The PDK used here is ASAP7 with modified .lib files: the timing, capacitance and power values were changed, while the .lef, .gds and wire RC files are unchanged. All results below are for the modified .lib, and differ from what the original PDK gives.

`config.mk`:
```
export PLATFORM = asap7
export DESIGN_NAME = dsp_mul_share_arbiter
export DESIGN_NICKNAME = d
export VERILOG_FILES = /design/src/rtl/dsp_mul_share_arbiter.sv
export SDC_FILE = /design/constraint.sdc
export NUM_CORES = 1
export LEC_CHECK = 0
export ABC_AREA = 1
export BUFFER_PORTS_ARGS = -buffer_cell BUFx2_ASAP7_75t_R
export CORE_ASPECT_RATIO = 1.25
export CORE_MARGIN = 2
export CORE_UTILIZATION = 49
export CORNER = TC
export DETAILED_ROUTE_END_ITERATION = 10
export HOLD_SLACK_MARGIN = 6.0
export PLACE_DENSITY = 0.95
export REMOVE_ABC_BUFFERS = 1
export SYNTH_ARGS = -nofsm -noshare
export SYNTH_HDL_FRONTEND = slang
export SYNTH_SLANG_ARGS = --single-unit
export TC_NLDM_LIB_FILES = /design/modified/asap7sc7p5t_AO_RVT_TT_nldm_211120.lib /design/modified/asap7sc7p5t_INVBUF_RVT_TT_nldm_220122.lib /design/modified/asap7sc7p5t_OA_RVT_TT_nldm_211120.lib /design/modified/asap7sc7p5t_SIMPLE_RVT_TT_nldm_211120.lib /design/modified/asap7sc7p5t_SEQ_RVT_TT_nldm_220123.lib
```
`constraint.sdc`:
```
# times in ps, capacitances in fF
create_clock -name clk -period 720 [get_ports clk]
set_clock_uncertainty 5 [all_clocks]
set_input_delay 144 -clock clk [delete_from_list [all_inputs] [get_ports clk]]
set_output_delay 144 -clock clk [all_outputs]
set_load 5 [all_outputs]
```
`src/rtl/dsp_mul_share_arbiter.sv`:
```
// -----------------------------------------------------------------------------
// dsp_mul_share_arbiter
//
// Shares one external pipelined DSP multiplier among NUM_REQ requesters.
// A round-robin arbiter issues at most one operand pair per cycle. The winning
// requester's operands are muxed onto dsp_a/dsp_b. A tag pipeline of
// {valid, id} runs in lockstep with the DSP registers, so every product that
// leaves the DSP carries the index of its owner. Results leave on one
// valid/ready channel. Backpressure freezes the DSP and the tag pipeline
// through dsp_ce.
//
// Optional feature: define DSP_ARB_PRIORITY_EN to make requester 0
// strict-priority. Requesters 1..NUM_REQ-1 then round-robin among themselves.
//
// Ports:
//   clk        rising-edge clock
//   rst_n      synchronous active-low reset
//   req_valid  per-requester operand valid            [NUM_REQ]
//   req_ready  one-hot grant                          [NUM_REQ]
//   req_a      packed operand A, lane k at [k*DATA_W +: DATA_W]
//   req_b      packed operand B, same packing
//   dsp_a      operand A to the DSP                   [DATA_W]
//   dsp_b      operand B to the DSP                   [DATA_W]
//   dsp_ce     clock enable for every DSP register
//   dsp_p      DSP product                            [2*DATA_W]
//   res_valid  result valid
//   res_ready  result consumer ready
//   res_p      result product (wired from dsp_p)      [2*DATA_W]
//   res_id     owner of res_p                         [ID_W]
//   inflight   number of valid tags in the pipeline   [3]
// -----------------------------------------------------------------------------
module dsp_mul_share_arbiter #(
    parameter int NUM_REQ        = 4,
    parameter int DATA_W         = 16,
    parameter int PIPELINE_DEPTH = 2,
    parameter int ID_W           = 2
) (
    input  logic                        clk,
    input  logic                        rst_n,
    input  logic [NUM_REQ-1:0]          req_valid,
    output logic [NUM_REQ-1:0]          req_ready,
    input  logic [NUM_REQ*DATA_W-1:0]   req_a,
    input  logic [NUM_REQ*DATA_W-1:0]   req_b,
    output logic [DATA_W-1:0]           dsp_a,
    output logic [DATA_W-1:0]           dsp_b,
    output logic                        dsp_ce,
    input  logic [2*DATA_W-1:0]         dsp_p,
    output logic                        res_valid,
    input  logic                        res_ready,
    output logic [2*DATA_W-1:0]         res_p,
    output logic [ID_W-1:0]             res_id,
    output logic [2:0]                  inflight
);

`ifdef DSP_ARB_PRIORITY_EN
    localparam bit PRIO_EN = 1'b1;
`else
    localparam bit PRIO_EN = 1'b0;
`endif

    // Requester 0 is taken out of the round-robin scan when it has strict priority.
    localparam logic [NUM_REQ-1:0] PRIO_MASK = PRIO_EN ? NUM_REQ'(1) : '0;

    logic                 live_q;        // low during reset and the cycle after it
    logic [ID_W-1:0]      rr_ptr;
    logic [ID_W-1:0]      rr_next;
    logic                 grant_allowed;
    logic                 grant_valid;
    logic [ID_W-1:0]      grant_id;
    logic [NUM_REQ-1:0]   rr_cand;
    logic [NUM_REQ-1:0]   rot_valid;
    int                   scan_sum;

    // NOTE: sequential state is written with non-blocking assignments only, so
    // every flop samples the values that were present before the clock edge.
    always_ff @(posedge clk) begin
        if (!rst_n) begin
            live_q <= 1'b0;
        end else begin
            live_q <= 1'b1;
        end
    end

    // ------------------------------------------------------------------
    // Round-robin arbiter
    // ------------------------------------------------------------------
    // The candidate vector is rotated so that bit 0 corresponds to rr_ptr.
    // The first set bit then gives the winner's distance from rr_ptr.
    assign rr_cand   = req_valid & ~PRIO_MASK;
    assign rot_valid = NUM_REQ'({rr_cand, rr_cand} >> rr_ptr);

    // NOTE: every signal driven here gets a default first, so no latch is
    // inferred on paths that skip an assignment.
    always_comb begin
        grant_valid = 1'b0;
        grant_id    = '0;
        scan_sum    = 0;
        if (grant_allowed) begin
            if (PRIO_EN && req_valid[0]) begin
                grant_valid = 1'b1;
            end
            for (int i = 0; i < NUM_REQ; i++) begin
                if (!grant_valid && rot_valid[i]) begin
                    grant_valid = 1'b1;
                    scan_sum    = int'(rr_ptr) + i;
                    if (scan_sum >= NUM_REQ) begin
                        scan_sum = scan_sum - NUM_REQ;
                    end
                    grant_id = ID_W'(scan_sum);
                end
            end
        end
    end

    // One-hot grant and operand mux. Both depend only on the grant, never on
    // the operand values.
    always_comb begin
        req_ready = '0;
        dsp_a     = '0;
        dsp_b     = '0;
        for (int k = 0; k < NUM_REQ; k++) begin
            if (grant_valid && grant_id == ID_W'(k)) begin
                req_ready[k] = 1'b1;
                dsp_a        = req_a[k*DATA_W +: DATA_W];
                dsp_b        = req_b[k*DATA_W +: DATA_W];
            end
        end
    end

    assign rr_next = (int'(grant_id) == NUM_REQ - 1) ? '0 : grant_id + 1'b1;

    // A grant only happens when the pipeline can move, so a grant alone
    // qualifies the pointer update. Priority grants leave the pointer alone.
    always_ff @(posedge clk) begin
        if (!rst_n) begin
            rr_ptr <= '0;
        end else if (grant_valid && !(PRIO_EN && grant_id == '0)) begin
            rr_ptr <= rr_next;
        end
    end

    assign res_p = dsp_p;

    // ------------------------------------------------------------------
    // Tag pipeline / stall control
    // ------------------------------------------------------------------
    generate
        if (PIPELINE_DEPTH == 0) begin : g_comb
            // A combinational DSP never stalls. The consumer must be ready
            // in the very cycle an operand pair is accepted.
            assign dsp_ce        = 1'b1;
            assign grant_allowed = rst_n && live_q && res_ready;
            assign res_valid     = grant_valid;
            assign res_id        = grant_id;
            assign inflight      = 3'd0;
        end else begin : g_pipe
            logic [PIPELINE_DEPTH-1:0] tag_valid;
            logic [ID_W-1:0]           tag_id [PIPELINE_DEPTH];
            logic [2:0]                valid_count;

            // Gating with rst_n forces res_valid low while reset is applied,
            // before the tag valids have been cleared.
            assign res_valid     = tag_valid[PIPELINE_DEPTH-1] && rst_n;
            assign res_id        = tag_id[PIPELINE_DEPTH-1];
            assign dsp_ce        = !res_valid || res_ready;
            assign grant_allowed = rst_n && live_q && dsp_ce;

            always_ff @(posedge clk) begin
                if (!rst_n) begin
                    tag_valid <= '0;
                end else if (dsp_ce) begin
                    tag_valid[0] <= grant_valid;
                    for (int n = 1; n < PIPELINE_DEPTH; n++) begin
                        tag_valid[n] <= tag_valid[n-1];
                    end
                end
            end

            // NOTE: the id stages carry no reset. Each id is only looked at
            // while its valid bit is set, and only the valid bits are cleared.
            always_ff @(posedge clk) begin
                if (dsp_ce) begin
                    tag_id[0] <= grant_id;
                    for (int n = 1; n < PIPELINE_DEPTH; n++) begin
                        tag_id[n] <= tag_id[n-1];
                    end
                end
            end

            always_comb begin
                valid_count = '0;
                for (int n = 0; n < PIPELINE_DEPTH; n++) begin
                    valid_count = valid_count + 3'(tag_valid[n]);
                end
            end

            assign inflight = valid_count;
        end
    endgenerate

endmodule

```
`asap7_excerpts/config.mk`:
```
# Some lines of asap7/config.mk
# The design's config.mk overrides what is set with ?=.
export DONT_USE_CELLS          = *x1p*_ASAP7* *xp*_ASAP7*
export DONT_USE_CELLS          += SDF* ICG*
export PLACE_DENSITY ?= 0.60
export MIN_ROUTING_LAYER       ?= M2
export MIN_CLK_ROUTING_LAYER   ?= M4
export MAX_ROUTING_LAYER       ?= M7
```
`asap7_excerpts/tech.lef`:
```
# Some lines of asap7/lef/asap7_tech_1x_201209.lef
LAYER M1
  TYPE ROUTING ;
  DIRECTION VERTICAL ;
  PITCH 0.036 ;
  WIDTH 0.018 ;
END M1
LAYER M2
  TYPE ROUTING ;
  DIRECTION HORIZONTAL ;
  WIDTH 0.018 ;
  PITCH 0.045 0.036 ;
END M2
LAYER M3
  TYPE ROUTING ;
  DIRECTION VERTICAL ;
  PITCH 0.036 ;
  WIDTH 0.018 ;
END M3
LAYER M4
  TYPE ROUTING ;
  DIRECTION HORIZONTAL ;
  PITCH 0.048 ;
  WIDTH 0.024 ;
END M4
LAYER M5
  TYPE ROUTING ;
  DIRECTION VERTICAL ;
  PITCH 0.048 ;
  WIDTH 0.024 ;
END M5
LAYER M6
  TYPE ROUTING ;
  DIRECTION HORIZONTAL ;
  PITCH 0.064 ;
  WIDTH 0.032 ;
END M6
LAYER M7
  TYPE ROUTING ;
  DIRECTION VERTICAL ;
  PITCH 0.064 ;
  WIDTH 0.032 ;
  TYPE ROUTING ;
  DIRECTION VERTICAL ;
END M7
# Some lines of asap7/lef/asap7sc7p5t_28_R_1x_220121a.lef
SITE asap7sc7p5t
  CLASS CORE ;
  SIZE 0.054 BY 0.270 ;
END asap7sc7p5t
```
`asap7_excerpts/setRC.tcl`:
```
# Some lines of asap7/setRC.tcl
# kohm/um and fF/um, for estimates until the routed wires are extracted.
set_layer_rc -layer M2 -resistance 4.62311E-02 -capacitance 1.84542E-01
set_layer_rc -layer M3 -resistance 3.63251E-02 -capacitance 1.53955E-01
set_layer_rc -layer M4 -resistance 2.03083E-02 -capacitance 1.89434E-01
set_layer_rc -layer M5 -resistance 1.93005E-02 -capacitance 1.71593E-01
set_layer_rc -layer M6 -resistance 1.18619E-02 -capacitance 1.76146E-01
set_layer_rc -layer M7 -resistance 1.25311E-02 -capacitance 1.47030E-01
set_wire_rc -signal -resistance 3.23151E-02 -capacitance 1.73323E-01
set_wire_rc -clock -resistance 5.13971E-02 -capacitance 1.44549E-01
```
`asap7_excerpts/modified/cells.lib`:
```
/* Modified .lib (not the original ASAP7 values) */
/* Excerpt of the modified library that the flow read. It holds, for a selection of cell families,
   the type with the most instances after synthesis of run 1. It also covers part of the worst setup
   path after synthesis of run 1. Some of that path's arcs have their delay table, with only the
   index points near the path's slews and loads. Where several tables fit an arc's edges, the
   slowest sets its delay; tables that set no delay on this path are left out. Further tables are
   examples, with their first few index points only. All files have the units and conditions of the
   first. Everything else is left out. */
/* /design/modified/asap7sc7p5t_AO_RVT_TT_nldm_211120.lib (modified) */
library (asap7sc7p5t_AO_RVT_TT_nldm_211120) {
  delay_model : table_lookup;
  capacitive_load_unit (1,ff);
  leakage_power_unit : "1pW";
  time_unit : "1ps";
  voltage_unit : "1V";
  nom_voltage : 0.7;
  lu_table_template (delay_template_7x7_x1) {
    variable_1 : input_net_transition;
    variable_2 : total_output_net_capacitance;
  }
  cell (AO21x1_ASAP7_75t_R) {
    area : 0.08748;
    leakage_power () {
      value : 160.16;
    }
    pin (Y) {
      direction : output;
      function : "(A1 * A2) + (B)";
      max_capacitance : 46.08;
    }
    pin (A1) {
      direction : input;
      capacitance : 0.500422;
    }
    pin (A2) {
      direction : input;
      capacitance : 0.513018;
    }
    pin (B) {
      direction : input;
      capacitance : 0.513663;
    }
  }
  cell (AOI21x1_ASAP7_75t_R) {
    area : 0.11664;
    pin (Y) {
      direction : output;
      function : "(!A1 * !B) + (!A2 * !B)";
      max_capacitance : 23.04;
      timing () {
        related_pin : "B";
        timing_sense : negative_unate;
        timing_type : combinational;
        when : "(A1 * !A2)";
        cell_rise (delay_template_7x7_x1) {
          index_1 ("20, 40");
          index_2 ("0.36, 0.72, 1.44, 2.88");
          values ( \
            "16.8695, 19.196, 23.1208, 30.4043", \
            "21.7205, 24.7293, 30.0471, 38.8121" \
          );
        }
      }
    }
    pin (A1) {
      direction : input;
      capacitance : 1.00127;
    }
    pin (A2) {
      direction : input;
      capacitance : 0.86696;
    }
    pin (B) {
      direction : input;
      capacitance : 1.02093;
    }
  }
}
/* /design/modified/asap7sc7p5t_INVBUF_RVT_TT_nldm_220122.lib (modified) */
library (asap7sc7p5t_INVBUF_RVT_TT_nldm_211120) {
  lu_table_template (delay_template_7x7_x1) {
    variable_1 : input_net_transition;
    variable_2 : total_output_net_capacitance;
  }
  power_lut_template (power_template_7x7_x1) {
    variable_1 : input_transition_time;
    variable_2 : total_output_net_capacitance;
  }
  cell (BUFx2_ASAP7_75t_R) {
    area : 0.0729;
    leakage_power () {
      value : 117.326;
    }
    pin (Y) {
      direction : output;
      function : "A";
      max_capacitance : 92.16;
      internal_power () {
        related_pin : "A";
        rise_power (power_template_7x7_x1) {
          index_1 ("5, 10, 20");
          index_2 ("1.44, 2.88, 5.76");
          values ( \
            "0.21029, 0.220346, 0.229427", \
            "0.205879, 0.2151, 0.225384", \
            "0.196699, 0.202585, 0.209188" \
          );
        }
      }
    }
    pin (A) {
      direction : input;
      capacitance : 0.65182;
    }
  }
  cell (BUFx6f_ASAP7_75t_R) {
    area : 0.1458;
    pin (Y) {
      direction : output;
      function : "A";
      max_capacitance : 184.32;
      timing () {
        related_pin : "A";
        timing_sense : positive_unate;
        timing_type : combinational;
        cell_rise (delay_template_7x7_x1) {
          index_1 ("10, 20, 40, 80");
          index_2 ("11.52, 23.04");
          values ( \
            "28.6378, 38.4916", \
            "32.7026, 42.5476", \
            "39.033, 48.9272", \
            "47.6981, 57.6051" \
          );
        }
      }
    }
    pin (A) {
      direction : input;
      capacitance : 1.4675;
    }
  }
  cell (INVx1_ASAP7_75t_R) {
    area : 0.04374;
    leakage_power () {
      value : 39.3923;
    }
    pin (Y) {
      direction : output;
      function : "!A";
      max_capacitance : 46.08;
    }
    pin (A) {
      direction : input;
      capacitance : 0.613729;
    }
  }
  cell (INVx2_ASAP7_75t_R) {
    area : 0.05832;
    pin (Y) {
      direction : output;
      function : "!A";
      max_capacitance : 92.16;
      timing () {
        related_pin : "A";
        timing_sense : negative_unate;
        timing_type : combinational;
        cell_rise (delay_template_7x7_x1) {
          index_1 ("10, 20, 40");
          index_2 ("1.44, 2.88");
          values ( \
            "9.19008, 12.418", \
            "12.2885, 16.4493", \
            "16.5045, 22.2927" \
          );
        }
      }
    }
    pin (A) {
      direction : input;
      capacitance : 1.18088;
    }
  }
}
/* /design/modified/asap7sc7p5t_OA_RVT_TT_nldm_211120.lib (modified) */
library (asap7sc7p5t_OA_RVT_TT_nldm_211120) {
  lu_table_template (delay_template_7x7_x1) {
    variable_1 : input_net_transition;
    variable_2 : total_output_net_capacitance;
  }
  cell (OAI21x1_ASAP7_75t_R) {
    area : 0.11664;
    leakage_power () {
      value : 155.494;
    }
    pin (Y) {
      direction : output;
      function : "(!A1 * !A2) + (!B)";
      max_capacitance : 46.08;
      timing () {
        related_pin : "A1";
        timing_sense : negative_unate;
        timing_type : combinational;
        cell_rise (delay_template_7x7_x1) {
          index_1 ("5, 10, 20");
          index_2 ("0.72, 1.44");
          values ( \
            "10.9515, 13.9723", \
            "12.5595, 15.6106", \
            "15.8949, 19.1044" \
          );
        }
      }
    }
    pin (A1) {
      direction : input;
      capacitance : 1.23476;
    }
    pin (A2) {
      direction : input;
      capacitance : 1.05727;
    }
    pin (B) {
      direction : input;
      capacitance : 1.38827;
    }
  }
}
/* /design/modified/asap7sc7p5t_SIMPLE_RVT_TT_nldm_211120.lib (modified) */
library (asap7sc7p5t_SIMPLE_RVT_TT_nldm_211120) {
  lu_table_template (delay_template_7x7_x1) {
    variable_1 : input_net_transition;
    variable_2 : total_output_net_capacitance;
  }
  power_lut_template (power_template_7x7_x1) {
    variable_1 : input_transition_time;
    variable_2 : total_output_net_capacitance;
  }
  cell (AND3x1_ASAP7_75t_R) {
    area : 0.08748;
    leakage_power () {
      value : 91.6916;
    }
    pin (Y) {
      direction : output;
      function : "(A * B * C)";
      max_capacitance : 46.08;
      timing () {
        related_pin : "A";
        timing_sense : positive_unate;
        timing_type : combinational;
        cell_rise (delay_template_7x7_x1) {
          index_1 ("5, 10, 20");
          index_2 ("0.72, 1.44, 2.88");
          values ( \
            "24.0935, 28.2542, 35.3696", \
            "25.5189, 29.7316, 36.7653", \
            "28.6716, 32.7632, 39.8662" \
          );
        }
      }
    }
    pin (A) {
      direction : input;
      capacitance : 0.57796;
    }
    pin (B) {
      direction : input;
      capacitance : 0.541955;
    }
    pin (C) {
      direction : input;
      capacitance : 0.541244;
    }
  }
  cell (NAND2x1_ASAP7_75t_R) {
    area : 0.08748;
    pin (Y) {
      direction : output;
      function : "(!A) + (!B)";
      max_capacitance : 46.08;
      timing () {
        related_pin : "B";
        timing_sense : negative_unate;
        timing_type : combinational;
        cell_rise (delay_template_7x7_x1) {
          index_1 ("40, 80, 160");
          index_2 ("5.76, 11.52");
          values ( \
            "39.3072, 60.7257", \
            "52.5296, 74.6256", \
            "72.4922, 101.754" \
          );
        }
      }
    }
    pin (A) {
      direction : input;
      capacitance : 1.14861;
    }
    pin (B) {
      direction : input;
      capacitance : 1.14878;
    }
  }
  cell (NAND3x1_ASAP7_75t_R) {
    area : 0.16038;
    leakage_power () {
      value : 128.685;
    }
    pin (Y) {
      direction : output;
      function : "(!A) + (!B) + (!C)";
      max_capacitance : 46.08;
      internal_power () {
        related_pin : "C";
        rise_power (power_template_7x7_x1) {
          index_1 ("5, 10, 20");
          index_2 ("0.72, 1.44, 2.88");
          values ( \
            "0.422908, 0.422866, 0.422476", \
            "0.414909, 0.416904, 0.41771", \
            "0.410434, 0.408453, 0.411088" \
          );
        }
      }
    }
    pin (A) {
      direction : input;
      capacitance : 1.50055;
    }
    pin (B) {
      direction : input;
      capacitance : 1.46198;
    }
    pin (C) {
      direction : input;
      capacitance : 1.40128;
    }
  }
  cell (NOR2x1_ASAP7_75t_R) {
    area : 0.08748;
    leakage_power () {
      value : 105.04;
    }
    pin (Y) {
      direction : output;
      function : "(!A * !B)";
      max_capacitance : 46.08;
    }
    pin (A) {
      direction : input;
      capacitance : 1.14155;
    }
    pin (B) {
      direction : input;
      capacitance : 1.15959;
    }
  }
  cell (NOR2x2_ASAP7_75t_R) {
    area : 0.1458;
    pin (Y) {
      direction : output;
      function : "(!A * !B)";
      max_capacitance : 92.16;
      timing () {
        related_pin : "B";
        timing_sense : negative_unate;
        timing_type : combinational;
        cell_fall (delay_template_7x7_x1) {
          index_1 ("20, 40, 80");
          index_2 ("5.76, 11.52");
          values ( \
            "25.0207, 36.7976", \
            "32.9285, 45.7594", \
            "44.1047, 61.1091" \
          );
        }
      }
    }
    pin (A) {
      direction : input;
      capacitance : 2.2011;
    }
    pin (B) {
      direction : input;
      capacitance : 2.33795;
    }
  }
  cell (TIELOx1_ASAP7_75t_R) {
    area : 0.04374;
    leakage_power () {
      value : 1.37414;
    }
    pin (L) {
      direction : output;
      function : "0";
    }
  }
  cell (XOR2x2_ASAP7_75t_R) {
    area : 0.16038;
    leakage_power () {
      value : 155.542;
    }
    pin (Y) {
      direction : output;
      function : "(A * !B) + (!A * B)";
      max_capacitance : 92.16;
      timing () {
        related_pin : "A";
        timing_sense : positive_unate;
        timing_type : combinational;
        when : "!B";
        cell_rise (delay_template_7x7_x1) {
          index_1 ("5, 10, 20");
          index_2 ("1.44, 2.88, 5.76");
          values ( \
            "24.4132, 28.5535, 35.6494", \
            "25.6916, 29.8292, 36.9249", \
            "28.0622, 32.1804, 39.2514" \
          );
        }
      }
    }
    pin (A) {
      direction : input;
      capacitance : 1.01292;
    }
    pin (B) {
      direction : input;
      capacitance : 1.06923;
    }
  }
}
/* /design/modified/asap7sc7p5t_SEQ_RVT_TT_nldm_220123.lib (modified) */
library (asap7sc7p5t_SEQ_RVT_TT_nldm_220123) {
  lu_table_template (delay_template_7x7) {
    variable_1 : input_net_transition;
    variable_2 : total_output_net_capacitance;
  }
  power_lut_template (passive_power_template_7x1) {
    variable_1 : input_transition_time;
  }
  cell (DFFHQNx1_ASAP7_75t_R) {
    area : 0.2916;
    leakage_power () {
      value : 225.142;
    }
    pin (QN) {
      direction : output;
      function : "IQN";
      max_capacitance : 46.08;
      timing () {
        related_pin : "CLK";
        timing_sense : non_unate;
        timing_type : rising_edge;
        cell_rise (delay_template_7x7) {
          index_1 ("5, 10, 20");
          index_2 ("0.72, 1.44, 2.88");
          values ( \
            "61.889, 68.3212, 78.7973", \
            "64.1669, 70.6064, 81.0847", \
            "68.4679, 74.9092, 85.3863" \
          );
        }
      }
    }
    pin (CLK) {
      direction : input;
      capacitance : 0.526957;
      internal_power () {
        when : "(!D * !QN)";
        fall_power (passive_power_template_7x1) {
          index_1 ("5, 10, 20");
          values ( \
            "0.52793, 0.524773, 0.519346" \
          );
        }
      }
    }
    pin (D) {
      direction : input;
      capacitance : 0.620292;
    }
    ff (IQN,IQNN) {
      clocked_on : "CLK";
      next_state : "!D";
    }
  }
}
```
# results with the modified .lib
* Word level (Yosys, flattened, before mapping)
Memory sizes are Yosys's and may differ from the RTL's.
Cells that the tools add are included.
** Word-level totals
- Bits in registers :: 5
- RAM bits :: 4
- Output and inout bits :: 75
- Logic and storage cells :: 71
- Memories :: 1
** Operators by class
- Add/subtract/negate cells :: 9
- Magnitude comparators :: 4
- Equality and inequality tests :: 4
- Shifts and indexed selects :: 1
- Muxes and demuxes :: 33
- Reductions and logical operators :: 16
** Memories
- g_pipe.tag_id :: depth 2, bits a word 2, rd ports 2, clocked after Yosys merged registers in 0, write ports 2, line 158 : logic [ID_W-1:0] tag_id [PIPELINE_DEPTH];
** Operators with widths (count)
- $mux W16 :: 8
- $mux W2 :: 10
- $mux W1 :: 15
- $logic_and A1 B1 Y1 :: 10
- $ge A3 B3 Y1 const B :: 3
- $shr A8 B2 Y4 :: 1
- $sub A2 B1 Y2 const B :: 4
- $add A2 B2 Y3 const B :: 2
- $eq A2 B1 Y1 const B :: 2
- $eq A2 B2 Y1 const B :: 2
- $logic_not A1 Y1 :: 4
- $add A2 B1 Y3 const B :: 1
- $ge A2 B3 Y1 const B :: 1
- $add A1 B1 Y2 :: 1
- $add A2 B1 Y2 const B :: 1
- $logic_not A2 Y1 :: 1
- $logic_or A1 B1 Y1 :: 1

* Depth between registers and ports, before layout
Gate-level depths: netlist of run 1.
- Word-level depth :: 23
- Gate-level depth with buffers :: 16
- Gate-level depth less buffers :: 13

* Least setup slack after synthesis of run 1
Ideal clock, no wire load.
- Kind :: input -> output
- From :: in rst_n
- To :: out dsp_a[0]
- Arrival time :: 467.3 ps
- Setup slack :: 103.7 ps
- Cell stages on the path :: 13
- Cells stage by stage :: INVx1 NOR2x2 NAND2x1 NAND3x1 AOI21x1 NAND2x1 INVx2 BUFx6f BUFx6f NAND3x1 NAND2x1 INVx1 NAND3x1
** On the way
- Cells in the longest elaborated chain, start to end :: 11
- Elaborated cells on any way between the ends :: 19
- Classes of those cells :: 3 x eq/ne; 6 x mux; 10 x reduce/logical
** RTL lines
- start: declaration :: line 39 : input logic rst_n,
- $logic_and A1 B1 Y1 * :: line 163 : assign res_valid = tag_valid[PIPELINE_DEPTH-1] && rst_n;
- named net res_valid :: line 48 : output logic res_valid,
- $logic_not A1 Y1 * :: line 165 : assign dsp_ce = !res_valid || res_ready;
- $logic_or A1 B1 Y1 * :: line 165
- named net dsp_ce :: line 46 : output logic dsp_ce,
- $logic_and A1 B1 Y1 * :: line 166 : assign grant_allowed = rst_n && live_q && dsp_ce;
- $mux W2 :: line 98 : if (grant_allowed) begin
- $logic_not A2 Y1 :: line 122 : if (grant_valid && grant_id == ID_W'(k)) begin
- $logic_and A1 B1 Y1 :: line 122
- $mux W16 (3 in series) :: line 122
- $mux W16 * :: line 122
- end: declaration :: line 44 : output logic [DATA_W-1:0] dsp_a,
The timed path passes the listed nets; every way through them passes the cells marked *.

* Final worst setup path of run 1
- From :: reg rr_ptr[0]
- To :: out dsp_a[9]
** On the way
- Cells in the longest elaborated chain, start to end :: 21
- Elaborated cells on any way between the ends :: 47
- Classes of those cells :: 7 x add/sub; 4 x order compare; 3 x eq/ne; 1 x shift; 21 x mux; 11 x reduce/logical
** RTL lines
- start: declaration :: line 65 : logic [ID_W-1:0] rr_ptr;
- start signal: assignment :: line 138 : rr_ptr <= rr_next;
- $shr A8 B2 Y4 :: line 90 : assign rot_valid = NUM_REQ'({rr_cand, rr_cand} >> rr_ptr);
- $mux W1 :: line 103 : if (!grant_valid && rot_valid[i]) begin
- $mux W1 :: line 98
- $logic_not A1 Y1 :: line 103
- $logic_and A1 B1 Y1 :: line 103
- $mux W1 :: line 103
- $mux W1 :: line 98
- $logic_not A1 Y1 :: line 103
- [3 not listed]
- $logic_not A1 Y1 :: line 103
- $logic_and A1 B1 Y1 :: line 103
- $mux W2 :: line 103
- $mux W2 :: line 98
- $logic_not A2 Y1 :: line 122
- $logic_and A1 B1 Y1 :: line 122
- $mux W16 (3 in series) :: line 122
- $mux W16 * :: line 122
Every way passes the cells marked *; elsewhere a longest branch is shown, timed or not. The select of a mux whose other input is x is not followed.

* The excerpt's cells in the synthesized netlist of run 1
** Instances and area
- NAND3x1 :: count 168, area 26.944 sq um
- NAND2x1 :: count 56, area 4.899 sq um
- INVx1 :: count 56, area 2.449 sq um
- BUFx2 :: count 42, area 3.062 sq um
- DFFHQNx1 :: count 9, area 2.624 sq um
- BUFx6f :: count 9, area 1.312 sq um
- AO21x1 :: count 8, area 0.700 sq um
- NOR2x1 :: count 7, area 0.612 sq um
- INVx2 :: count 4, area 0.233 sq um
- AND3x1 :: count 3, area 0.262 sq um
- XOR2x2 :: count 2, area 0.321 sq um
- NOR2x2 :: count 2, area 0.292 sq um
- AOI21x1 :: count 2, area 0.233 sq um
- OAI21x1 :: count 2, area 0.233 sq um
- TIELOx1 :: count 1, area 0.044 sq um
- types not in the excerpt (11) :: count 25, area 3.951 sq um
- all cells :: count 396, area 48.172 sq um

* Worst setup path after synthesis of run 1, arc by arc
Ideal clock, no wire load.
** Start of the path
- Kind :: input -> output
- Input arrival :: 144.0 ps
** Arc by arc
- INVx1 :: timing arc A -> Y, edges fall -> rise, input slew 0.0 ps, output load 2.99 fF, cell delay 15.8 ps
- NOR2x2 :: timing arc B -> Y, edges rise -> fall, input slew 31.3 ps, output load 7.30 fF, cell delay 32.8 ps
- NAND2x1 :: timing arc B -> Y, edges fall -> rise, input slew 51.7 ps, output load 8.14 fF, cell delay 52.1 ps
- NAND3x1 :: timing arc A -> Y, edges rise -> fall, input slew 74.7 ps, output load 2.15 fF, cell delay 22.7 ps
- AOI21x1 :: timing arc B -> Y, edges fall -> rise, input slew 29.6 ps, output load 1.15 fF, cell delay 24.6 ps
- NAND2x1 :: timing arc A -> Y, edges rise -> fall, input slew 28.5 ps, output load 2.65 fF, cell delay 17.4 ps
- INVx2 :: timing arc A -> Y, edges fall -> rise, input slew 20.4 ps, output load 2.23 fF, cell delay 14.7 ps
- BUFx6f :: timing arc A -> Y, edges rise -> rise, input slew 16.6 ps, output load 14.64 fF, cell delay 34.0 ps
- BUFx6f :: timing arc A -> Y, edges rise -> rise, input slew 32.0 ps, output load 14.99 fF, cell delay 39.5 ps
- NAND3x1 :: timing arc A -> Y, edges rise -> fall, input slew 33.0 ps, output load 1.11 fF, cell delay 13.2 ps
- NAND2x1 :: timing arc A -> Y, edges fall -> rise, input slew 20.8 ps, output load 0.61 fF, cell delay 14.6 ps
- INVx1 :: timing arc A -> Y, edges rise -> fall, input slew 14.2 ps, output load 1.50 fF, cell delay 13.0 ps
- NAND3x1 :: timing arc A -> Y, edges fall -> rise, input slew 15.0 ps, output load 5.00 fF, cell delay 29.0 ps
** At the end point
- Arrival time :: 467.3 ps
- Data required time :: 571.0 ps
- Setup slack :: 103.7 ps

# results with the modified .lib
==> impl_metrics.py, run 1 <==
metrics = {
    "synth": {
        "yosys.area_share.simple_pct": 71.9,
        "synth_comb_area_leader": "simple AND/OR/NAND/NOR gates",
        "netlist_area_um2": 48.2,
        "synth_cell_types": 26,
        "yosysTopAreaCell": "NAND3x1",
        "synthCells": 396,
        "syn_area_per_cell_um2": 0.122,
        "synth-seq-cells": 9,
        "synth_compound_area_share_pct": 2.63,
        "ys_top_cells_by_area": "NAND3x1 (56%), NAND2x1 (10%), BUFx2 (6.4%), DFFHQNx1 (5.4%), INVx1 (5.1%)",
        "yosys_warnings": 1,
        "synth_xor_area_share_pct": 0.666,
        "synthAdderAreaFrac_pct": 0,
        "yosysTopAreaCellShare_pct": 55.9,
        "ys_seq_area_share_pct": 5.45,
    },
    "sta": {
        "post-route-period-util_pct": 96.4,
        "max_freq_ghz": 1.44,
        "setup_tns_ps": 0,
        "slew_violations": 0,
        "slew-limit-headroom_pct": 53.7,
        "max_slew.worst_pin.slew_ps": 148,
        "setup_violations": 0,
        "hold_viol": 0,
        "rsz0062_at_grt": "no",
        "period_needed_ps": 694,
    },
    "routing": {
        "drtPass1Iterations": 4,
        "vias": 3969,
        "drt-wirelength-per-cell_um": 2.49,
        "final_antenna_net_count": 0,
        "vias_per_cell": 6.47,
        "totalWireLength_um": 1530,
        "dr.first_iter.drc_count": 84,
        "drc": 0,
    },
    "critical_path": {
        "crit_required_ps": 571,
        "worstPathArrival_ps": 545,
        "crit_buf_inv": 6,
        "cp_top_family": "buffers and inverters",
        "slowest_stage": "DFFHQNx2",
        "critPathMaxFanout": 16,
        "crit_type": "reg2out",
        "start_kind": "flop",
        "crit_chain": "BUFx6f, NAND2x1, NAND2x2, NAND2x2, INVx1, NAND3x1, NAND2x1, NAND2x1, INVx4, BUFx6f, NAND3x1, NAND2x1, INVx1, NAND3x1, BUFx2",
        "crit_path_end_kind": "output port",
        "cpPeakStageDelay_ps": 108,
        "cp_common_cell": "NAND2x1",
    },
    "cells_and_area": {
        "layout_common_cells": "BUFx2 (176), NAND3x1 (168), INVx1 (57)",
        "ff_latch_area_um2": 2.64,
        "syn2layout_area_growth_pct": 24.5,
        "final_common_cell": "BUFx2",
        "n_antenna_cell": 0,
        "multiInputGateArea_um2": 36.2,
        "drive_gt1_share_pct": 41.3,
        "nFillCells": 447,
        "layout.cells.non_filler": 613,
        "final_net_count": 701,
    },
    "floorplanning": {
        "core_area_um2": 95.1,
        "rows": 40,
        "fp.dieH_um": 15.1,
        "top_level_ports": 242,
        "start_util_pct": 50.7,
        "fp.dieW_um": 12.9,
        "dieArea_um2": 194,
    },
    "pwr": {
        "peakVddDrop_v": 0.00121,
        "power_mw": 0.174,
        "power_density_mw_per_mm2": 2900,
        "p_leak_nw": 48.6,
    },
    "cts": {
        "cts_tree": "done",
        "clockBufferDepth": 2,
        "numCtsBuffers": 3,
        "clkSinkCount": 9,
        "cts-htree-levels": 1,
        "clk_latency_ps": 60,
        "cts_hold_buf": 0,
        "clkTransAtPathRegs_ps": 18,
        "cts_root_buf": "BUFx4",
    },
    "placed_design": {
        "gp_congestion": 0.547,
        "post-dp-hpwl_um": 1340,
        "io_buffers": 176,
        "dp_cells": 606,
    },
    "global_route": {
        "grt_pass1_vias": 4096,
        "grt_pass1_wl_um": 2200,
        "grt_usage_pct": 9.00,
        "overflow": 0,
        "grt_max_degree": 28,
    },
    "min_path": {
        "holdCritPathClass": "reg2reg",
    },
    "run": {
        "max_cap_viol_count": 0,
    },
    "run_status": {
        "outcome": "finished clean",
    },
}
## worst min-delay path, cell delays in order, from the launching register on
cell and delay, ps:
DFFHQNx1 65, INVx1 13, AO21x1 28
## power breakdown
group,switching (mW),internal (mW)
clock,0.00560,0.00929
sequential,0.00143,0.0152
combinational,0.0937,0.0489
total,0.101,0.0734
## path summary, 6_finish.rpt
check	startpoint	to	slack (ps)	depth (start not counted)
max reg2reg	rr_ptr[0]	rr_ptr[0]	258	11
max	rr_ptr[0]	dsp_a[9]	26	15
min reg2reg	g_pipe.tag_id[0][0]	g_pipe.tag_id[0][2]	82	2
min	g_pipe.tag_id[0][0]	g_pipe.tag_id[0][2]	82	2
## per-layer routing
layer / GRT usage [%] / vias to the layer above / part of all wire, % / wire length (um)
M6: 3.00 / 8 / 3.2 / 49
M3: 17.0 / 289 / 42 / 642
M2: 15.4 / 1960 / 29 / 441
M5: 4.91 / 46 / 11 / 175
M4: 5.34 / 146 / 14 / 216
M1: - / 1520 / - / -
M7: 0 / - / 0 / 0
## flip-flops by register name, summed over array words and instances, names as in the netlist
register          cells
g_pipe.tag_id         4
g_pipe.tag_valid      2
rr_ptr                2
live_q                1
## final cells by class
class / instances / area share [%]
clock inverters: 1 / 0.0729
tie cells: 1 / 0.0729
well taps: 80 / 3.89
repair buffers: 197 / 25.9
inverters: 61 / 4.69
flip-flops and latches: 9 / 4.40
multi-input cells: 261 / 60.4
clock buffers: 3 / 0.511
## timing repair
item,in CTS,in global routing
endpoints found under the setup margin,31,31
gates resized for setup,1,0
setup buffers,0,3
pin swaps,0,1
## cell families after synthesis
group	Yosys count
AO/OA/AOI/OAI	13
XOR/XNOR	2
buffers and inverters	125
flip-flops	9
other	1
AND/OR/NAND/NOR	246
## stage by stage
stage | util, % | cell area, um2 | hold slack, ps | worst slack (ps)
2_1_floorplan | - | 41.7 | 79.4 | -383
3_3_place_gp | 62.4 | 59.3 | 82.7 | 43.4
3_5_place_dp | 62.4 | 59.3 | 83.2 | 29.0
4_1_cts | 62.7 | 59.6 | 82.0 | 3.47
5_1_grt | 63.1 | 60.0 | 87.7 | 6.36
6_report | 63.1 | 60.0 | 81.8 | 26.2
## synthesized netlist by cell type, drive strengths merged
cell    instances
BUF            64
AND4            1
AND3            3
NAND3         170
AOI21           2
NOR2            9
TIELO           1
DFFHQN          9
OAI21           2
OA21            1
XOR2            2
NAND2          61
AND2            2
AO21            8
INV            61
(Power assumes the default switching activity.)
==> run 2, diff against run 1 <==
--- a/config.mk
+++ b/config.mk
@@ -7,9 +7,11 @@
 export LEC_CHECK = 0
 export ABC_AREA = 1
 export BUFFER_PORTS_ARGS = -buffer_cell BUFx2_ASAP7_75t_R
+export CELL_PAD_IN_SITES_DETAIL_PLACEMENT = 0
+export CELL_PAD_IN_SITES_GLOBAL_PLACEMENT = 2
 export CORE_ASPECT_RATIO = 1.25
 export CORE_MARGIN = 2
-export CORE_UTILIZATION = 49
+export CORE_UTILIZATION = 27
 export CORNER = TC
 export DETAILED_ROUTE_END_ITERATION = 10
 export HOLD_SLACK_MARGIN = 6.0
# results with the modified .lib
==> impl_metrics.py, run 2 (synthesis results as in run 1) <==
metrics = {
    "run_status": {
        "outcome": "finished clean",
    },
    "routing": {
        "dr.first_iter.drc_count": 68,
        "vias": 3872,
        "drt-wirelength-per-cell_um": 2.48,
        "totalWireLength_um": 1590,
        "drc": 0,
        "vias_per_cell": 6.04,
        "final_antenna_net_count": 0,
        "drtPass1Iterations": 5,
    },
    "global_route": {
        "overflow": 0,
        "grt_usage_pct": 6.03,
        "grt_pass1_vias": 3912,
        "grt_pass1_wl_um": 2250,
        "grt_max_degree": 34,
    },
    "critical_path": {
        "worstPathArrival_ps": 546,
        "r2r_start": "rr_ptr[0]",
        "rr_worst_depth": 11,
        "critPathMaxFanout": 27,
        "rr_endpoint": "rr_ptr[0]",
        "crit_type": "reg2out",
        "crit_path_end_kind": "output port",
        "rrSetupSlack_ps": 259,
        "crit_required_ps": 571,
        "start_kind": "flop",
    },
    "cells_and_area": {
        "top_regs": "g_pipe.tag_id (4), g_pipe.tag_valid (2), rr_ptr (2)",
        "largest_register_ffs": 4,
        "top_register": "g_pipe.tag_id",
        "syn2layout_area_growth_pct": 25.9,
        "final_net_count": 701,
        "drive_gt1_share_pct": 41.1,
        "final_common_cell": "BUFx2",
        "layout_common_cells": "BUFx2 (176), NAND3x1 (168), INVx1 (57)",
        "final_util_pct": 35.0,
        "n_antenna_cell": 0,
    },
    "cts": {
        "clockBufferDepth": 2,
        "clkSinkCount": 9,
        "cts_resized": 0,
        "clkTransAtPathRegs_ps": 18,
        "numCtsBuffers": 3,
        "cts_hold_buf": 0,
        "cts_setup_buffers": 0,
        "cts_tree": "done",
        "cts_root_buf": "BUFx4",
        "cts-htree-levels": 1,
        "clk_latency_ps": 60,
    },
    "sta": {
        "post-route-period-util_pct": 96.5,
        "setup_violations": 0,
        "period_needed_ps": 695,
        "setup_tns_ps": 0,
        "slew-limit-headroom_pct": 48.8,
        "max_freq_ghz": 1.44,
        "whs_ps": 80.5,
        "slew_violations": 0,
        "rsz0062_at_grt": "no",
        "max_slew.worst_pin.slew_ps": 164,
        "hold_viol": 0,
    },
    "floorplanning": {
        "top_level_ports": 242,
        "dieArea_um2": 302,
        "start_util_pct": 27.8,
        "rows": 54,
        "fp.dieH_um": 18.9,
        "core_area_um2": 173,
        "fp.dieW_um": 15.9,
    },
    "placed_design": {
        "post-dp-hpwl_um": 1370,
        "io_buffers": 176,
        "gp_congestion": 0.557,
    },
    "pwr": {
        "peakVddDrop_v": 0.000770,
        "intPower_mw": 0.0702,
        "combPwrFrac_pct": 81.7,
        "p_leak_nw": 48.6,
        "switchingPower_mw": 0.101,
        "power_density_mw_per_mm2": 2810,
        "p_sw_share_pct": 58.9,
        "power_mw": 0.171,
        "power_frac_seq_pct": 9.6,
        "pwr-share-clk_pct": 8.7,
    },
    "min_path": {
        "whs_path_depth": 2,
        "holdCritPathClass": "reg2reg",
        "min_to": "g_pipe.tag_id[0][2]",
        "hp-start": "g_pipe.tag_id[0][0]",
    },
    "run": {
        "max_cap_viol_count": 0,
    },
}
## run 2: cell count changes in the layout (fill, tap and decap cells not counted)
cell,change
DFFHQNx2,-1
DFFHQNx1,+1
BUFx3,-3
BUFx6f,+4
BUFx24,-1
## run 2: how the worst max path moves through the flow
| stage | startpoint | end | slack, ps |
|---|---|---|---|
| after floorplan | rr_ptr[0] | dsp_a[0] | -383 |
| after global placement | rst_n | dsp_a[11] | 41 |
| after detailed placement | rst_n | dsp_a[11] | 41 |
| after CTS | rr_ptr[0] | dsp_a[6] | 32 |
| after global routing | rr_ptr[0] | dsp_b[0] | 5 |
| final | rr_ptr[0] | dsp_b[14] | 25 |
## run 2: power groups by stage
| stage | clock [mW] | sequential, mW | combinational [mW] |
|---|---|---|---|
| 2_1_floorplan | 0 | 0.0171 | 0.0908 |
| 6_report | 0.0148 | 0.0163 | 0.140 |
| 3_3_place_gp | 0 | 0.0169 | 0.140 |
| 4_1_cts | 0.0150 | 0.0164 | 0.142 |
| 5_1_grt | 0.0156 | 0.0164 | 0.146 |
| 3_5_place_dp | 0 | 0.0168 | 0.141 |
## run 2: worst max-delay path, stage by stage, from the launching register on
cell	delay (ps)
DFFHQNx1	88
BUFx3	52
NAND2x1	29
NAND3x1	25
NAND2x1	27
INVx2	18
NAND3x2	20
NAND2x1	17
NOR2x2	26
BUFx6f	51
NAND3x1	20
NAND2x1	15
INVx1	14
NAND3x1	13
BUFx2	38
## run 2: cell type report
type / count / area [um2]
tap: 108 / 3.15
sequential: 9 / 2.62
clock inverter: 1 / 0.0437
tie: 1 / 0.0437
fill: 839 / 113
clock buffer: 3 / 0.306
timing repair buffer: 197 / 15.4
inverter: 61 / 2.81
multi-input combinational: 261 / 36.2
## run 2: per-stage QoR
step | setup WS [ps] | instances | area [um2]
after floorplan | -383 | 332 | 41.7
after global placement | 41.3 | 637 | 60.3
after detailed placement | 40.7 | 637 | 60.3
after CTS | 31.6 | 641 | 60.7
after global routing | 5.50 | 641 | 60.7
final | 25.3 | 641 | 60.7
## run 2: metal layers
| metal | up-vias | GRT usage (%) | wire [um] |
|---|---|---|---|
| M4 | 137 | 4.12 | 254 |
| M5 | 36 | 3.66 | 177 |
| M7 | - | 0 | 0 |
| M1 | 1520 | - | - |
| M6 | 8 | 2.04 | 52 |
| M3 | 270 | 10.0 | 592 |
| M2 | 1901 | 11.1 | 512 |
==> run 3, diff against run 2 <==
--- a/config.mk
+++ b/config.mk
@@ -5,13 +5,12 @@
 export SDC_FILE = /design/constraint.sdc
 export NUM_CORES = 1
 export LEC_CHECK = 0
-export ABC_AREA = 1
 export BUFFER_PORTS_ARGS = -buffer_cell BUFx2_ASAP7_75t_R
-export CELL_PAD_IN_SITES_DETAIL_PLACEMENT = 0
+export CELL_PAD_IN_SITES_DETAIL_PLACEMENT = 1
 export CELL_PAD_IN_SITES_GLOBAL_PLACEMENT = 2
 export CORE_ASPECT_RATIO = 1.25
 export CORE_MARGIN = 2
-export CORE_UTILIZATION = 27
+export CORE_UTILIZATION = 20
 export CORNER = TC
 export DETAILED_ROUTE_END_ITERATION = 10
 export HOLD_SLACK_MARGIN = 6.0
# results with the modified .lib
==> impl_metrics.py, run 3 <==
metrics = {
    "sta": {
        "max_slew.worst_pin.slew_ps": 144,
        "whs_ps": 72.1,
        "worst_slack_ps": 83.6,
        "slew_violations": 0,
        "period_needed_ps": 636,
        "slew-limit-headroom_pct": 54.9,
        "setup_violations": 0,
        "max_freq_ghz": 1.57,
        "hold_viol": 0,
        "post-route-period-util_pct": 88.4,
        "rsz0062_at_grt": "no",
    },
    "cts": {
        "cts-htree-levels": 1,
        "cts_root_buf": "BUFx4",
        "cts_setup_buffers": 0,
        "clk_latency_ps": 61,
        "clkTransAtPathRegs_ps": 20,
        "numCtsBuffers": 3,
        "clockBufferDepth": 2,
        "cts_resized": 0,
        "cts_tree": "done",
        "cts_hold_buf": 0,
        "clkSinkCount": 9,
    },
    "floorplanning": {
        "start_util_pct": 20.6,
        "fp.dieH_um": 17.5,
        "fp.dieW_um": 14.8,
        "core_area_um2": 142,
        "top_level_ports": 242,
        "rows": 49,
        "dieArea_um2": 259,
    },
    "cells_and_area": {
        "multiInputGateArea_um2": 18.2,
        "final_util_pct": 26.8,
        "n_antenna_cell": 0,
        "nFillCells": 869,
        "top_regs": "g_pipe.tag_id (4), g_pipe.tag_valid (2), rr_ptr (2)",
        "layout_common_cells": "BUFx2 (176), OA211x2 (35), AO21x1 (34)",
        "final_common_cell": "BUFx2",
        "drive_gt1_share_pct": 63.3,
        "largest_register_ffs": 4,
        "ff_latch_area_um2": 2.62,
        "final_net_count": 536,
        "top_register": "g_pipe.tag_id",
        "syn2layout_area_growth_pct": 30.5,
    },
    "synth": {
        "ys_top_cells_by_area": "BUFx2 (17%), AO221x1 (16%), OA211x2 (14%), AND4x1 (11%), AO21x1 (10%)",
        "yosys_warnings": 1,
        "synth_xor_area_share_pct": 0.549,
        "synth_comb_area_leader": "compound AO/OA/AOI/OAI gates",
        "synthCells": 281,
        "synth_cell_types": 23,
        "netlist_area_um2": 29.2,
        "async_flop_share_pct": 0,
        "syn_area_per_cell_um2": 0.104,
        "yosysTopAreaCell": "BUFx2",
        "synth-seq-cells": 9,
        "synth_most_common_cell": "BUFx2",
        "yosys.area_share.simple_pct": 16.1,
        "yosysTopAreaCellShare_pct": 16.7,
        "synth_ff_type": "DFFHQNx1",
        "synth_compound_area_share_pct": 45.8,
        "synthAdderAreaFrac_pct": 0,
        "ys_top_cells_by_count": "BUFx2 (67), OA211x2 (35), AO21x1 (34)",
        "ys_seq_area_share_pct": 8.98,
    },
    "pwr": {
        "peakVddDrop_v": 0.000723,
        "power_frac_seq_pct": 14.0,
        "p_sw_share_pct": 41.2,
        "combPwrFrac_pct": 66.7,
        "p_leak_nw": 33.0,
        "pwr-share-clk_pct": 19.3,
        "intPower_mw": 0.0681,
        "power_density_mw_per_mm2": 3040,
        "switchingPower_mw": 0.0478,
    },
    "routing": {
        "totalWireLength_um": 1500,
        "drc": 0,
        "drt-wirelength-per-cell_um": 3.21,
        "vias_per_cell": 7.07,
        "dr.first_iter.drc_count": 140,
        "drtPass1Iterations": 3,
        "vias": 3293,
        "final_antenna_net_count": 0,
    },
    "global_route": {
        "grt_pass1_wl_um": 2050,
        "grt_use_m2_pct": 10.9,
        "grt_usage_pct": 6.46,
        "grt_pass1_vias": 3361,
        "m4_usage_pct": 5.07,
        "overflow": 0,
        "grt_use_m3_pct": 10.7,
        "grt_max_degree": 38,
        "busiest_layer": "M2",
    },
    "placed_design": {
        "post-dp-hpwl_um": 1240,
        "dpl_worst_slack_ps": 89.6,
        "io_buffers": 176,
        "gp_congestion": 0.557,
    },
    "critical_path": {
        "rrSetupSlack_ps": 330,
        "critPathMaxFanout": 34,
        "start_kind": "primary input",
        "r2r_start": "rr_ptr[0]",
        "endpoint": "dsp_a[0]",
        "rr_worst_depth": 5,
        "rr_endpoint": "rr_ptr[1]",
        "worstPathArrival_ps": 487,
        "crit_path_end_kind": "output port",
        "crit_path_start": "req_valid[0]",
        "crit_required_ps": 571,
        "crit_type": "in2out",
    },
    "run": {
        "max_cap_viol_count": 0,
    },
    "min_path": {
        "holdCritPathClass": "reg2reg",
    },
    "run_status": {
        "outcome": "finished clean",
    },
}
[run 3: power by group through the flow]
stage | combinational (mW) | clock [mW] | sequential (mW)
after floorplan | 0.0457 | 0 | 0.0166
after global placement | 0.0770 | 0 | 0.0167
after detailed placement | 0.0780 | 0 | 0.0168
after CTS | 0.0781 | 0.0224 | 0.0163
after global routing | 0.0808 | 0.0230 | 0.0164
final | 0.0773 | 0.0224 | 0.0163
[run 3: how the worst min path moves through the flow]
stage / startpoint / to / slack [ps] / cells after the start
2_1_floorplan: g_pipe.tag_id[0][1] / g_pipe.tag_id[0][1] / 66 / 1
3_3_place_gp: g_pipe.tag_id[0][1] / g_pipe.tag_id[0][1] / 69 / 1
3_5_place_dp: g_pipe.tag_id[0][1] / g_pipe.tag_id[0][1] / 70 / 1
4_1_cts: g_pipe.tag_id[0][1] / g_pipe.tag_id[0][1] / 72 / 1
5_1_grt: g_pipe.tag_id[0][1] / g_pipe.tag_id[0][1] / 74 / 1
6_report: g_pipe.tag_id[0][1] / g_pipe.tag_id[0][1] / 72 / 1
[run 3: layer usage]
layer  part of all wire (%)  wire, um  vias up
M1                        -         -     1194
M2                       29       438     1622
M3                       37       547      267
M4                       17       258      160
M5                       14       204       42
M6                      3.2        48        8
M7                        0         0        -
[run 3: critical path: stages]
cell,delay [ps]
BUFx2,27
AO21x1,34
NAND2x1,54
OA21x2,92
AND4x1,54
AO221x1,30
BUFx2,38
[run 3: metrics by stage]
step	TNS, ps	std cells	area [um2]	total power, mW
2_1_floorplan	-415	180	21.2	0.0623
3_3_place_gp	0	462	37.6	0.0937
3_5_place_dp	0	462	37.6	0.0948
4_1_cts	0	466	38.1	0.117
5_1_grt	0	466	38.1	0.120
6_report	0	466	38.1	0.116
[run 3: layout make-up]
cell class / instances / share of cell area (%)
tie: 1 / 0.115
tap: 98 / 7.49
timing repair buffer: 184 / 35.5
clock buffer: 4 / 1.34
inverter: 8 / 0.917
multi-input combinational: 162 / 47.8
sequential: 9 / 6.88
[run 3: logic make-up after synthesis]
family	count (synthesis)
AO/OA/AOI/OAI	113
XOR/XNOR	1
buffers and inverters	109
flip-flops	9
other	1
AND/OR/NAND/NOR	48
